===== src/rtl/uart_pkg.sv =====
// -----------------------------------------------------------------------------
// uart_pkg
// Shared types and constants for the UART receive path.
//   uart_rx_state_t   : receiver FSM states
//   UART_PAR_EVEN/ODD : values for the PARITY_ODD parameter
//   *_MIN / *_MAX     : legal ranges for DATA_BITS and OVERSAMPLE
//   majority3()       : 2-of-3 vote used at the bit centre
// -----------------------------------------------------------------------------
package uart_pkg;

    typedef enum logic [2:0] {
        IDLE,
        START,
        DATA,
        PARITY,
        STOP,
        BRK_WAIT
    } uart_rx_state_t;

    localparam int UART_PAR_EVEN = 0;
    localparam int UART_PAR_ODD  = 1;

    localparam int UART_DATA_BITS_MIN  = 5;
    localparam int UART_DATA_BITS_MAX  = 9;
    localparam int UART_OVERSAMPLE_MIN = 8;
    localparam int UART_OVERSAMPLE_MAX = 32;

    function automatic logic majority3(input logic a, input logic b, input logic c);
        return (a & b) | (a & c) | (b & c);
    endfunction

endpackage


===== src/rtl/uart_rx_sampler.sv =====
// -----------------------------------------------------------------------------
// uart_rx_sampler
// Front end of the receiver: 2-flop synchroniser, per-bit tick counter and
// 3-sample majority voter around the bit centre.
//   baud_clk  in  : OVERSAMPLE x baud sampling clock
//   reset     in  : synchronous, active-high
//   data_tx   in  : asynchronous serial line, idle high
//   tick_clr  in  : hold/return the tick counter to 0 (FSM idle or leaving)
//   line      out : synchronised serial line
//   bit_val   out : majority of line at ticks MID-1, MID, MID+1
//   decide    out : decision cycle (tick == MID+1), bit_val is valid
//   bit_end   out : last tick of the bit period (tick == OVERSAMPLE-1)
// -----------------------------------------------------------------------------
module uart_rx_sampler
    import uart_pkg::*;
#(
    parameter int OVERSAMPLE = 16
) (
    input  logic baud_clk,
    input  logic reset,
    input  logic data_tx,
    input  logic tick_clr,
    output logic line,
    output logic bit_val,
    output logic decide,
    output logic bit_end
);

    localparam int TICK_W = $clog2(OVERSAMPLE);
    localparam int MID    = OVERSAMPLE / 2;

    localparam logic [TICK_W-1:0] TICK_PRE  = TICK_W'(MID - 1);
    localparam logic [TICK_W-1:0] TICK_MID  = TICK_W'(MID);
    localparam logic [TICK_W-1:0] TICK_DEC  = TICK_W'(MID + 1);
    localparam logic [TICK_W-1:0] TICK_LAST = TICK_W'(OVERSAMPLE - 1);

    logic [1:0]        sync_q;
    logic [TICK_W-1:0] tick_q;
    logic              samp_pre_q;
    logic              samp_mid_q;

    // NOTE: clocked state is written only with non-blocking assignments so
    // every flop samples the pre-edge value of the others, independent of
    // statement order or process scheduling.
    always_ff @(posedge baud_clk) begin
        if (reset) begin
            sync_q     <= 2'b11;
            tick_q     <= '0;
            samp_pre_q <= 1'b1;
            samp_mid_q <= 1'b1;
        end else begin
            sync_q <= {sync_q[0], data_tx};
            if (tick_clr || tick_q == TICK_LAST) begin
                tick_q <= '0;
            end else begin
                tick_q <= tick_q + TICK_W'(1);
            end
            // The third vote is the live line value in the decision cycle.
            if (tick_q == TICK_PRE) samp_pre_q <= line;
            if (tick_q == TICK_MID) samp_mid_q <= line;
        end
    end

    assign line    = sync_q[1];
    assign bit_val = majority3(samp_pre_q, samp_mid_q, line);
    assign decide  = (tick_q == TICK_DEC);
    assign bit_end = (tick_q == TICK_LAST);

endmodule


===== src/rtl/uart_rx_deserializer.sv =====
// -----------------------------------------------------------------------------
// uart_rx_deserializer
// Parametrised UART receiver: deframes start/data/parity/stop, detects
// false starts, parity and framing errors, breaks and overruns, and presents
// each word through a valid/ready handshake.
//   baud_clk    in  : OVERSAMPLE x baud sampling clock
//   reset       in  : synchronous, active-high
//   data_tx     in  : asynchronous serial line, idle high
//   rx_data     out : received word (LSB first on the wire)
//   rx_valid    out : word and status available
//   rx_ready    in  : consumer accepts the word
//   parity_err  out : parity mismatch in the held word
//   frame_err   out : a stop bit was sampled low
//   break_det   out : the held word is a break condition
//   overrun     out : frame(s) dropped while rx_valid was held
//   active_flag out : a frame is in progress (state != IDLE)
// -----------------------------------------------------------------------------
module uart_rx_deserializer
    import uart_pkg::*;
#(
    parameter int DATA_BITS  = 8,
    parameter int OVERSAMPLE = 16,
    parameter int PARITY_EN  = 1,
    parameter int PARITY_ODD = UART_PAR_EVEN,
    parameter int STOP_BITS  = 1
) (
    input  logic                 baud_clk,
    input  logic                 reset,
    input  logic                 data_tx,
    output logic [DATA_BITS-1:0] rx_data,
    output logic                 rx_valid,
    input  logic                 rx_ready,
    output logic                 parity_err,
    output logic                 frame_err,
    output logic                 break_det,
    output logic                 overrun,
    output logic                 active_flag
);

    if (DATA_BITS < UART_DATA_BITS_MIN || DATA_BITS > UART_DATA_BITS_MAX) begin : g_bad_data_bits
        $fatal(1, "uart_rx_deserializer: DATA_BITS=%0d out of range", DATA_BITS);
    end
    if (OVERSAMPLE < UART_OVERSAMPLE_MIN || OVERSAMPLE > UART_OVERSAMPLE_MAX
        || (OVERSAMPLE % 2) != 0) begin : g_bad_oversample
        $fatal(1, "uart_rx_deserializer: OVERSAMPLE=%0d illegal", OVERSAMPLE);
    end
    if (PARITY_EN != 0 && PARITY_EN != 1) begin : g_bad_parity_en
        $fatal(1, "uart_rx_deserializer: PARITY_EN=%0d illegal", PARITY_EN);
    end
    if (PARITY_ODD != UART_PAR_EVEN && PARITY_ODD != UART_PAR_ODD) begin : g_bad_parity_odd
        $fatal(1, "uart_rx_deserializer: PARITY_ODD=%0d illegal", PARITY_ODD);
    end
    if (STOP_BITS != 1 && STOP_BITS != 2) begin : g_bad_stop_bits
        $fatal(1, "uart_rx_deserializer: STOP_BITS=%0d illegal", STOP_BITS);
    end

    localparam int                CNT_W     = $clog2(DATA_BITS);
    localparam logic [CNT_W-1:0]  LAST_BIT  = CNT_W'(DATA_BITS - 1);
    localparam logic              LAST_STOP = 1'(STOP_BITS - 1);
    localparam logic              PAR_INV   = (PARITY_ODD == UART_PAR_ODD);

    uart_rx_state_t       state_q;
    uart_rx_state_t       state_d;
    logic [DATA_BITS-1:0] shift_q;
    logic [CNT_W-1:0]     bit_cnt_q;
    logic                 stop_cnt_q;
    logic                 par_err_q;
    logic                 frm_err_q;
    logic                 par_bit_q;

    logic line;
    logic bit_val;
    logic decide;
    logic bit_end;
    logic tick_clr;
    logic complete;
    logic frame_fe;
    logic frame_brk;
    logic par_expect;
    logic accept;

    // Clearing on the way into IDLE as well keeps tick at 0 for the whole
    // IDLE stay, so the first START cycle is always tick 0.
    assign tick_clr = (state_q == IDLE) || (state_d == IDLE);

    uart_rx_sampler #(
        .OVERSAMPLE (OVERSAMPLE)
    ) u_sampler (
        .baud_clk (baud_clk),
        .reset    (reset),
        .data_tx  (data_tx),
        .tick_clr (tick_clr),
        .line     (line),
        .bit_val  (bit_val),
        .decide   (decide),
        .bit_end  (bit_end)
    );

    // The frame ends in the decision cycle of the last stop bit, not at its
    // wrap, leaving half a bit of margin to resync on a following start bit.
    assign complete   = (state_q == STOP) && decide && (stop_cnt_q == LAST_STOP);
    assign frame_fe   = frm_err_q | ~bit_val;
    assign frame_brk  = (shift_q == '0) && (PARITY_EN == 0 || !par_bit_q) && !bit_val;
    assign par_expect = (^shift_q) ^ PAR_INV;
    assign accept     = !rx_valid || rx_ready;

    // NOTE: state_d gets its default before the case so every path assigns
    // it; a missing branch would otherwise infer a latch.
    always_comb begin
        state_d = state_q;
        unique case (state_q)
            IDLE:     if (!line) state_d = START;
            START: begin
                if (decide && bit_val) begin
                    state_d = IDLE;
                end else if (bit_end) begin
                    state_d = DATA;
                end
            end
            DATA: begin
                if (bit_end && bit_cnt_q == LAST_BIT) begin
                    state_d = (PARITY_EN != 0) ? PARITY : STOP;
                end
            end
            PARITY:   if (bit_end) state_d = STOP;
            STOP:     if (complete) state_d = frame_brk ? BRK_WAIT : IDLE;
            BRK_WAIT: if (line) state_d = IDLE;
            default:  state_d = IDLE;
        endcase
    end

    always_ff @(posedge baud_clk) begin
        if (reset) begin
            state_q    <= IDLE;
            bit_cnt_q  <= '0;
            stop_cnt_q <= 1'b0;
            par_err_q  <= 1'b0;
            frm_err_q  <= 1'b0;
        end else begin
            state_q <= state_d;
            case (state_q)
                IDLE: begin
                    bit_cnt_q  <= '0;
                    stop_cnt_q <= 1'b0;
                    par_err_q  <= 1'b0;
                    frm_err_q  <= 1'b0;
                end
                DATA: begin
                    if (bit_end) begin
                        bit_cnt_q <= (bit_cnt_q == LAST_BIT) ? '0 : bit_cnt_q + CNT_W'(1);
                    end
                end
                PARITY: begin
                    if (decide && bit_val != par_expect) par_err_q <= 1'b1;
                end
                STOP: begin
                    if (decide && !bit_val) frm_err_q <= 1'b1;
                    if (bit_end) stop_cnt_q <= 1'b1;
                end
                default: ;
            endcase
        end
    end

    // NOTE: the shift register and captured parity bit carry no reset; every
    // frame rewrites them completely before they are read at completion.
    always_ff @(posedge baud_clk) begin
        if (state_q == DATA && decide) shift_q <= {bit_val, shift_q[DATA_BITS-1:1]};
        if (state_q == PARITY && decide) par_bit_q <= bit_val;
    end

    always_ff @(posedge baud_clk) begin
        if (reset) begin
            rx_data    <= '0;
            rx_valid   <= 1'b0;
            parity_err <= 1'b0;
            frame_err  <= 1'b0;
            break_det  <= 1'b0;
            overrun    <= 1'b0;
        end else if (complete) begin
            if (accept) begin
                rx_data    <= shift_q;
                rx_valid   <= 1'b1;
                parity_err <= (PARITY_EN != 0) && par_err_q;
                frame_err  <= frame_fe;
                break_det  <= frame_brk;
                overrun    <= 1'b0;
            end else begin
                // Held word stays untouched; only the drop is recorded.
                overrun <= 1'b1;
            end
        end else if (rx_valid && rx_ready) begin
            rx_valid <= 1'b0;
            overrun  <= 1'b0;
        end
    end

    assign active_flag = (state_q != IDLE);

endmodule


===== config.mk =====
export PLATFORM = ihp-sg13g2
export DESIGN_NAME = uart_rx_deserializer
export DESIGN_NICKNAME = d
export VERILOG_FILES = /design/src/rtl/uart_pkg.sv /design/src/rtl/uart_rx_sampler.sv /design/src/rtl/uart_rx_deserializer.sv
export SDC_FILE = /design/constraint.sdc
export NUM_CORES = 1
export LEC_CHECK = 0
export BUFFER_PORTS_ARGS = -buffer_cell sg13g2_buf_2
export CORE_MARGIN = 22
export CORE_UTILIZATION = 55
export DETAILED_ROUTE_END_ITERATION = 10
export GPL_ROUTABILITY_DRIVEN = 0
export PLACE_DENSITY_LB_ADDON = 0.08
export SETUP_SLACK_MARGIN = 0.4
export SLEW_MARGIN = 10
export SYNTH_ARGS = -nofsm -noshare
export SYNTH_HDL_FRONTEND = slang
export SYNTH_SLANG_ARGS = --single-unit

===== constraint.sdc =====
create_clock -name baud_clk -period 1.4 [get_ports baud_clk]
set_input_delay 0.28 -clock baud_clk [delete_from_list [all_inputs] [get_ports baud_clk]]
set_output_delay 0.28 -clock baud_clk [all_outputs]
set_load 0.03 [all_outputs]

==> results of run 1 <==
==> power by group <==
| group | switching (uW) | total (uW) | internal [uW] |
|---|---|---|---|
| clock network | 260 | 546 | 286 |
| registers | 2.89 | 1500 | 1500 |
| logic | 37.1 | 55.1 | 18.0 |
| total | 300 | 2100 | 1800 |
==> worst register-to-register path, stage by stage (launching register included) <==
cell	delay, ns
dfrbpq_2	0.21
nor4_2	0.18
nand4_1	0.16
buf_1	0.11
nor3_2	0.14
nor4_2	0.10
a21oi_1	0.08
==> per-layer routing <==
| layer | global-route usage | up-vias | routed length, microns |
|---|---|---|---|
| Metal4 | 0.000917 | 2 | 230 |
| Metal5 | 0 | - | 26 |
| Metal1 | - | 873 | - |
| Metal2 | 0.150 | 738 | 3550 |
| Metal3 | 0.0960 | 43 | 2820 |
==> final timing paths <==
path | to | slack [ns] | depth (start not counted)
max reg2reg | u_sampler.tick_q[1] | 0.31 | 6
max | u_sampler.tick_q[1] | 0.31 | 6
min | u_sampler.sync_q[0] | 0.22 | 2
min reg2reg | u_sampler.sync_q[1] | 0.29 | 1
==> cell type report <==
cell class / count / area, sq um
Fill cell: 283 / 1640
Tie cell: 39 / 283
Sequential cell: 39 / 1930
Clock inverter: 1 / 5.44
Clock buffer: 15 / 174
Inverter: 4 / 21.8
Multi-Input combinational cell: 144 / 1670
Timing Repair Buffer: 63 / 595
==> metrics by stage <==
step	std cells	cell area, sq um	hold slack, ns	utilization	worst slack, ns
floorplan	234	3810	0.259	-	0.372
global placement	254	3940	0.268	0.623	0.237
detailed placement	254	3940	0.271	0.623	0.183
CTS	292	4410	0.215	0.697	0.333
global route	305	4680	0.202	0.741	0.211
finish	305	4680	0.221	0.741	0.306
==> cell usage after synthesis, types with 5 or more instances <==
| master | n |
|---|---|
| xnor2_1 | 10 |
| o21ai_1 | 7 |
| a21oi_1 | 17 |
| nor3_1 | 5 |
| nand2b_1 | 7 |
| nor2b_1 | 5 |
| nand2_1 | 29 |
| mux2_1 | 11 |
| or2_1 | 5 |
| dfrbpq_1 | 39 |
| nand3_1 | 6 |
| nor2_1 | 13 |
==> logic make-up (layout without fill, tap and decap cells) <==
group,Yosys count,after routing
other,1,39
multiplexers,11,11
AND/OR/NAND/NOR,94,94
flip-flops,39,39
buffers and inverters,12,83
AO/OA/AOI/OAI,27,27
XOR/XNOR,12,12
==> state kept, by name, summed over array words and instances (netlist names) <==
signal,flops
parity_err,1
u_sampler.sync_q,2
par_err_q,1
u_sampler.tick_q,4
bit_cnt_q,3
stop_cnt_q,1
frm_err_q,1
break_det,1
overrun,1
par_bit_q,1
rx_valid,1
rx_data,8
state_q,3
u_sampler.samp_pre_q,1
frame_err,1
u_sampler.samp_mid_q,1
shift_q,8
==> repair_timing <==
action | 4_1_cts | 5_1_grt
pin swaps | 21 | 28
resized for setup | 32 | 38
setup buffers | 22 | 13
cloned | 0 | 0
setup endpoints to repair | 33 | 36
==> impl_metrics.json, run 1 <==
{
  "status": "finished, final reports clean",
  "muxShareOfSynthArea": 0.0565,
  "cts_sinks": 39,
  "drc": 0,
  "tightest_slew_ns": 0.226,
  "num_rows": 21,
  "hold_viol": 0,
  "numCtsBuffers": 9,
  "report.final.slew_viol_count": 0,
  "min_path_type": "in -> reg",
  "drt-total-wl_mm": 6.63,
  "final_cell_mix": "tiehi (39), buf_1 (39), dfrbpq_1 (28)",
  "grt_util_all_layers": 0.0601,
  "synth_comb_area_leader": "simple AND/OR/NAND/NOR gates",
  "layout_min_cycle_time_ns": 1.09,
  "max_freq_mhz": 914,
  "slew_headroom": 0.910,
  "syn_to_final_growth_pct": 32.5,
  "start_util": 0.559,
  "via_per_inst": 5.43,
  "die_h_microns": 124,
  "ys_seq_area_frac": 0.541,
  "syn-instance-count": 196,
  "synth_area_per_cell_sq_um": 18.0,
  "wl_per_cell_microns": 21.7,
  "tapCellCount": 0,
  "crit_fanout": 5,
  "cp.arrival_ns": 1.19,
  "vias": 1656,
  "dieArea_sq_mm": 0.0154,
  "cts.hold.buffers_added": 0,
  "r2r-start": "shift_q[5]",
  "synth_area_leader_cell": "dfrbpq_1",
  "ctsRootBufferMaster": "buf_4",
  "synth_flop_cell": "dfrbpq_1",
  "min_period_over_period": 0.782,
  "syn-cell-area_sq_mm": 0.00353,
  "die_w_microns": 124,
  "worst-path-buf-inv": 1,
  "diodes": 0,
  "setup-violations-final": 0,
  "vdd_drop_max_mv": 3.22,
  "antenna_found_initial": 0,
  "netlist-cell-type-count": 31,
  "synth_top_area_share": 0.541,
  "clkTransAtPathRegs_ns": 0.04,
  "coreArea_sq_mm": 0.00633,
  "worstPathRequired_ns": 1.50,
  "p_leak_uw": 0.129,
  "min-delay-start": "data_tx",
  "grt_pass1_vias": 1693,
  "rsz0062_at_grt": "yes",
  "path_class": "reg -> reg",
  "end_kind": "flop",
  "crit_family": "simple AND/OR/NAND/NOR gates",
  "gr-total-overflow": 0,
  "synthTopCellsByArea": "dfrbpq_1 (54%), nand2_1 (6.0%), mux2_1 (5.6%)",
  "clock_path_buffers": 2,
  "synthSimpleGateAreaFrac": 0.243,
  "io_pins": 18,
  "drtAntennaViolNets": 0,
  "clock_latency_ns": 0.23,
  "power_uw": 2100,
  "skew_ns": 0.0100,
  "grt_pass1_wl_mm": 10.3,
  "dpl.hpwl_mm": 4.26,
  "powerDensity_mw_per_mm2": 448,
  "drive_gt1_frac": 0.315,
  "htree_num_levels": 3,
  "crit_chain": "nor4_2 -> nand4_1 -> buf_1 -> nor3_2 -> nor4_2 -> a21oi_1",
  "slowest_delay_ns": 0.21,
  "synthXorXnorAreaFrac": 0.0493,
  "finalSetupTns_ns": 0,
  "fin_nets": 304,
  "drv_fanout": 0,
  "firstDrtPassIters": 4,
  "startpoint_type": "flop",
  "ys.warnings.count": 1,
  "maxCapViolations": 0,
  "grt_max_degree": 9,
  "drt_iter0_drc": 73,
  "critPathLaunch": "shift_q[5]",
  "crit_top_cell": "nor4_2",
  "ys_seq_elements": 39,
  "critical_path.slowest_cell": "dfrbpq_2",
  "io_buffer_count": 17,
  "cts_tree": "built",
  "synth-compound-area-share": 0.0724
}
Power figures use the tool's default switching activity.
==> run 2: changes to the inputs <==
--- a/config.mk
+++ b/config.mk
@@ -7,7 +7,7 @@
 export LEC_CHECK = 0
 export BUFFER_PORTS_ARGS = -buffer_cell sg13g2_buf_2
 export CORE_MARGIN = 22
-export CORE_UTILIZATION = 55
+export CORE_UTILIZATION = 53
 export DETAILED_ROUTE_END_ITERATION = 10
 export GPL_ROUTABILITY_DRIVEN = 0
 export PLACE_DENSITY_LB_ADDON = 0.08
==> constraint.sdc (replaced) <==
create_clock -name baud_clk -period 0.9 [get_ports baud_clk]
set_input_delay 0.18 -clock baud_clk [delete_from_list [all_inputs] [get_ports baud_clk]]
set_output_delay 0.18 -clock baud_clk [all_outputs]
set_load 0.03 [all_outputs]
==> impl_metrics.json, run 2 (same netlist as run 1, synthesis figures left out) <==
{
  "report.final.slew_viol_count": 0,
  "die_h_microns": 126,
  "drt-total-wl_mm": 8.14,
  "min_period_over_period": 1.28,
  "clkTransAtPathRegs_ns": 0.05,
  "p_leak_uw": 0.113,
  "via_per_inst": 5.29,
  "skew_ns": 0.00445,
  "path_class": "reg -> reg",
  "firstDrtPassIters": 4,
  "dieArea_sq_mm": 0.0158,
  "tightest_slew_ns": 0.226,
  "fin_util": 0.840,
  "layoutNonFillerInstCount": 357,
  "layout_min_cycle_time_ns": 1.15,
  "grt_pass1_wl_mm": 11.9,
  "drt_iter0_drc": 124,
  "gr-total-overflow": 0,
  "syn_to_final_growth_pct": 53.1,
  "cts_sinks": 39,
  "setup-violations-final": 38,
  "slew_headroom": 0.910,
  "end_kind": "flop",
  "drc": 0,
  "wl_per_cell_microns": 22.8,
  "crit_fanout": 4,
  "diodes": 0,
  "final_cell_mix": "buf_1 (77), tiehi (39), buf_8 (25)",
  "die_w_microns": 126,
  "fin_ws_ns": -0.255,
  "drtAntennaViolNets": 0,
  "htree_num_levels": 3,
  "drv_fanout": 0,
  "drive_gt1_frac": 0.347,
  "power_uw": 3320,
  "route.metal3.wl_mm": 3.33,
  "ctsRootBufferMaster": "buf_4",
  "clock_latency_ns": 0.23,
  "io_pins": 18,
  "vdd_drop_max_mv": 4.30,
  "start_util": 0.549,
  "io_buffer_count": 17,
  "coreArea_sq_mm": 0.00644,
  "wl_metal2_mm": 4.30,
  "startpoint_type": "flop",
  "min_path_type": "in -> reg",
  "dpl.cell_count": 309,
  "hold_viol": 0,
  "powerDensity_mw_per_mm2": 613,
  "largestRegisters": "rx_data (8), shift_q (8), u_sampler.tick_q (4)",
  "maxCapViolations": 0,
  "violations": "negative setup slack",
  "cts.hold.buffers_added": 0,
  "grt_max_degree": 9,
  "fin_nets": 356,
  "dpl.hpwl_mm": 4.95,
  "cts_tree": "built",
  "num_rows": 21,
  "worst-r2r-setup-slack_ns": -0.25,
  "metal4_length_microns": 515,
  "antenna_found_initial": 0,
  "numCtsBuffers": 9,
  "rsz0062_at_grt": "yes",
  "grt_util_all_layers": 0.0683,
  "cp.arrival_ns": 1.26,
  "vias": 1887,
  "max_freq_mhz": 866,
  "grt_pass1_vias": 1857,
  "status": "finished with violations",
  "clock_path_buffers": 2,
  "layout_commonest_cell": "buf_1",
  "tapCellCount": 0,
  "worstPathRequired_ns": 1.01
}
## run 2: cell type report
cell class,instances,area (sq um)
inverters,4,23.6
clock inverters,1,5.44
repair buffers,115,1280
clock buffers,15,174
multi-input cells,144,1700
fillers,222,1030
tie cells,39,283
flip-flops and latches,39,1950
## run 2: what timing repair did
| action | CTS | global route |
|---|---|---|
| pin swaps | 30 | 16 |
| setup buffers | 22 | 10 |
| resized for setup | 85 | 23 |
| endpoints found under the setup margin | 51 | 51 |
## run 2: per-stage QoR
stage / hold WS, ns / setup slack [ns] / setup TNS [ns] / area (sq um)
global placement: 0.273 / -0.149 / -2.89 / 4440
global route: 0.0912 / -0.281 / -7.71 / 5410
finish: 0.104 / -0.255 / -5.94 / 5410
floorplan: 0.259 / -0.126 / -1.66 / 3890
CTS: 0.0947 / -0.161 / -3.42 / 5210
detailed placement: 0.282 / -0.187 / -3.64 / 4440
## run 2: power by group
group,switching (uW),internal (uW)
logic,65.1,40.5
registers,5.48,2330
clock network,431,445
## run 2: worst max-delay path: stages (launching register included)
cell and delay, ns:
dfrbpq_2 0.22, buf_2 0.11, nand2_2 0.08, buf_1 0.09, nor4_2 0.22, buf_2 0.14
nand2_1 0.08, a21oi_2 0.08
## run 2: path summary, 6_finish.rpt
| path | startpoint | cells past startpoint | endpoint |
|---|---|---|---|
| hold reg to reg | par_err_q | 2 | par_err_q |
| hold / removal | reset | 2 | state_q[1] |
| setup reg to reg | u_sampler.tick_q[3] | 7 | parity_err |
| setup / recovery | u_sampler.tick_q[3] | 7 | parity_err |
## run 2: routing by layer
metal / global-route usage / up-vias / share of wire
Metal5: 0 / - / 0
Metal4: 0.00241 / 0 / 0.063
Metal3: 0.103 / 54 / 0.41
Metal2: 0.177 / 852 / 0.53
Metal1: - / 981 / -
==> run 3: changes to the inputs <==
--- a/config.mk
+++ b/config.mk
@@ -10,6 +10,7 @@
 export CORE_UTILIZATION = 53
 export DETAILED_ROUTE_END_ITERATION = 10
 export GPL_ROUTABILITY_DRIVEN = 0
+export GPL_TIMING_DRIVEN = 0
 export PLACE_DENSITY_LB_ADDON = 0.08
 export SETUP_SLACK_MARGIN = 0.4
 export SLEW_MARGIN = 10
==> impl_metrics.json, run 3 (same netlist as run 1, synthesis figures left out) <==
{
  "status": "finished with violations",
  "violations": "negative setup slack",
  "clock_latency_ns": 0.23,
  "layout_commonest_cell": "buf_1",
  "numCtsBuffers": 9,
  "metal4_length_microns": 457,
  "report.final.slew_viol_count": 0,
  "crit_fanout": 4,
  "final_cell_area_sq_mm": 0.00514,
  "num_rows": 21,
  "grt_max_degree": 9,
  "start_util": 0.549,
  "min_period_over_period": 1.41,
  "io_pins": 18,
  "grt_util_all_layers": 0.0652,
  "min-delay-start": "data_tx",
  "dieArea_sq_mm": 0.0158,
  "finalSetupTns_ns": -9.41,
  "rsz0062_at_grt": "yes",
  "largestRegisters": "rx_data (8), shift_q (8), u_sampler.tick_q (4)",
  "wl_metal2_mm": 4.34,
  "drv_fanout": 0,
  "grt_pass1_wl_mm": 11.3,
  "cts_sinks": 39,
  "powerDensity_mw_per_mm2": 641,
  "power_uw": 3290,
  "grtUsagemetal2": 0.171,
  "worstPathRequired_ns": 0.99,
  "whs_path_depth": 2,
  "fin_util": 0.798,
  "drt_iter0_drc": 110,
  "tightest_slew_ns": 0.218,
  "p_leak_uw": 0.130,
  "clkTransAtPathRegs_ns": 0.05,
  "n_fill_cell": 227,
  "gr-usage-metal3": 0.0986,
  "maxCapViolations": 0,
  "die_w_microns": 126,
  "diodes": 0,
  "vdd_drop_max_mv": 4.49,
  "cts_tree": "built",
  "min_path_type": "in -> reg",
  "fin_ws_ns": -0.369,
  "layout_min_cycle_time_ns": 1.27,
  "drt-total-wl_mm": 8.09,
  "die_h_microns": 126,
  "hold_viol": 0,
  "critPathLaunch": "u_sampler.tick_q[0]",
  "drc": 0,
  "gr-total-overflow": 0,
  "via_per_inst": 5.67,
  "wl_per_cell_microns": 25.0,
  "dpl.hpwl_mm": 4.27,
  "coreArea_sq_mm": 0.00644,
  "end_kind": "flop",
  "cts.hold.buffers_added": 0,
  "clock_path_buffers": 2,
  "final_cell_mix": "buf_1 (44), tiehi (39), dfrbpq_1 (23)",
  "drtAntennaViolNets": 0,
  "ctsRootBufferMaster": "buf_4",
  "setup-violations-final": 38,
  "slew_headroom": 0.913,
  "r2r-start": "u_sampler.tick_q[0]",
  "antenna_found_initial": 0,
  "htree_num_levels": 3,
  "drive_gt1_frac": 0.327,
  "cp.arrival_ns": 1.36,
  "use_metal4": 0,
  "max_freq_mhz": 788,
  "skew_ns": 0.00968,
  "startpoint_type": "flop",
  "firstDrtPassIters": 4,
  "fin_nets": 324,
  "finalHoldWorstSlack_ns": 0.121,
  "grt_pass1_vias": 1753,
  "vias": 1838,
  "reg2reg_depth": 9,
  "syn_to_final_growth_pct": 45.3,
  "io_buffer_count": 17,
  "placed_area_sq_mm": 0.00410,
  "tapCellCount": 0,
  "route.metal3.wl_mm": 3.30,
  "path_class": "reg -> reg",
  "top_usage_layer": "Metal2"
}
==> run 3: stage by stage <==
| step | std cells | worst slack, ns |
|---|---|---|
| finish | 324 | -0.369 |
| global route | 324 | -0.412 |
| CTS | 315 | -0.317 |
| detailed placement | 259 | -0.486 |
| global placement | 251 | -0.281 |
| floorplan | 234 | -0.126 |
==> run 3: final timing paths <==
path / endpoint / slack (ns)
min: u_sampler.sync_q[0] / 0.12
max: state_q[0] / -0.37
min reg2reg: par_err_q / 0.29
max reg2reg: state_q[0] / -0.37
==> run 3: timing repair <==
action | in CTS | in global routing
pin swaps | 35 | 11
setup buffers | 41 | 9
setup endpoints to repair | 52 | 51
resized for setup | 78 | 12
==> run 3: layout make-up <==
cell class | count | area, sq um | area share
Tie cell | 39 | 283 | 0.0551
Multi-Input combinational cell | 144 | 1630 | 0.317
Clock inverter | 1 | 5.44 | 0.00106
Clock buffer | 14 | 167 | 0.0325
Inverter | 4 | 23.6 | 0.00459
Buffer | 8 | 149 | 0.0290
Sequential cell | 39 | 1940 | 0.378
Timing Repair Buffer | 75 | 942 | 0.183
==> run 3: critical path, stage by stage (launching register included) <==
cell,delay [ns]
dfrbpq_2,0.20
buf_8,0.07
buf_16,0.06
and4_1,0.15
buf_8,0.09
nand4_1,0.12
o21ai_1,0.20
buf_1,0.11
nor3_1,0.04
nor2_1,0.08
==> run 3: report_power, final <==
part	internal [uW]	switching, uW
Sequential	2330	3.02
Combinational	37.0	67.3
Clock	432	426
==> run 3: layer usage <==
layer   vias up  part of all wire
Metal3       76              0.41
Metal2      850              0.54
Metal4        0             0.056
Metal1      912                 -
Metal5        -                 0
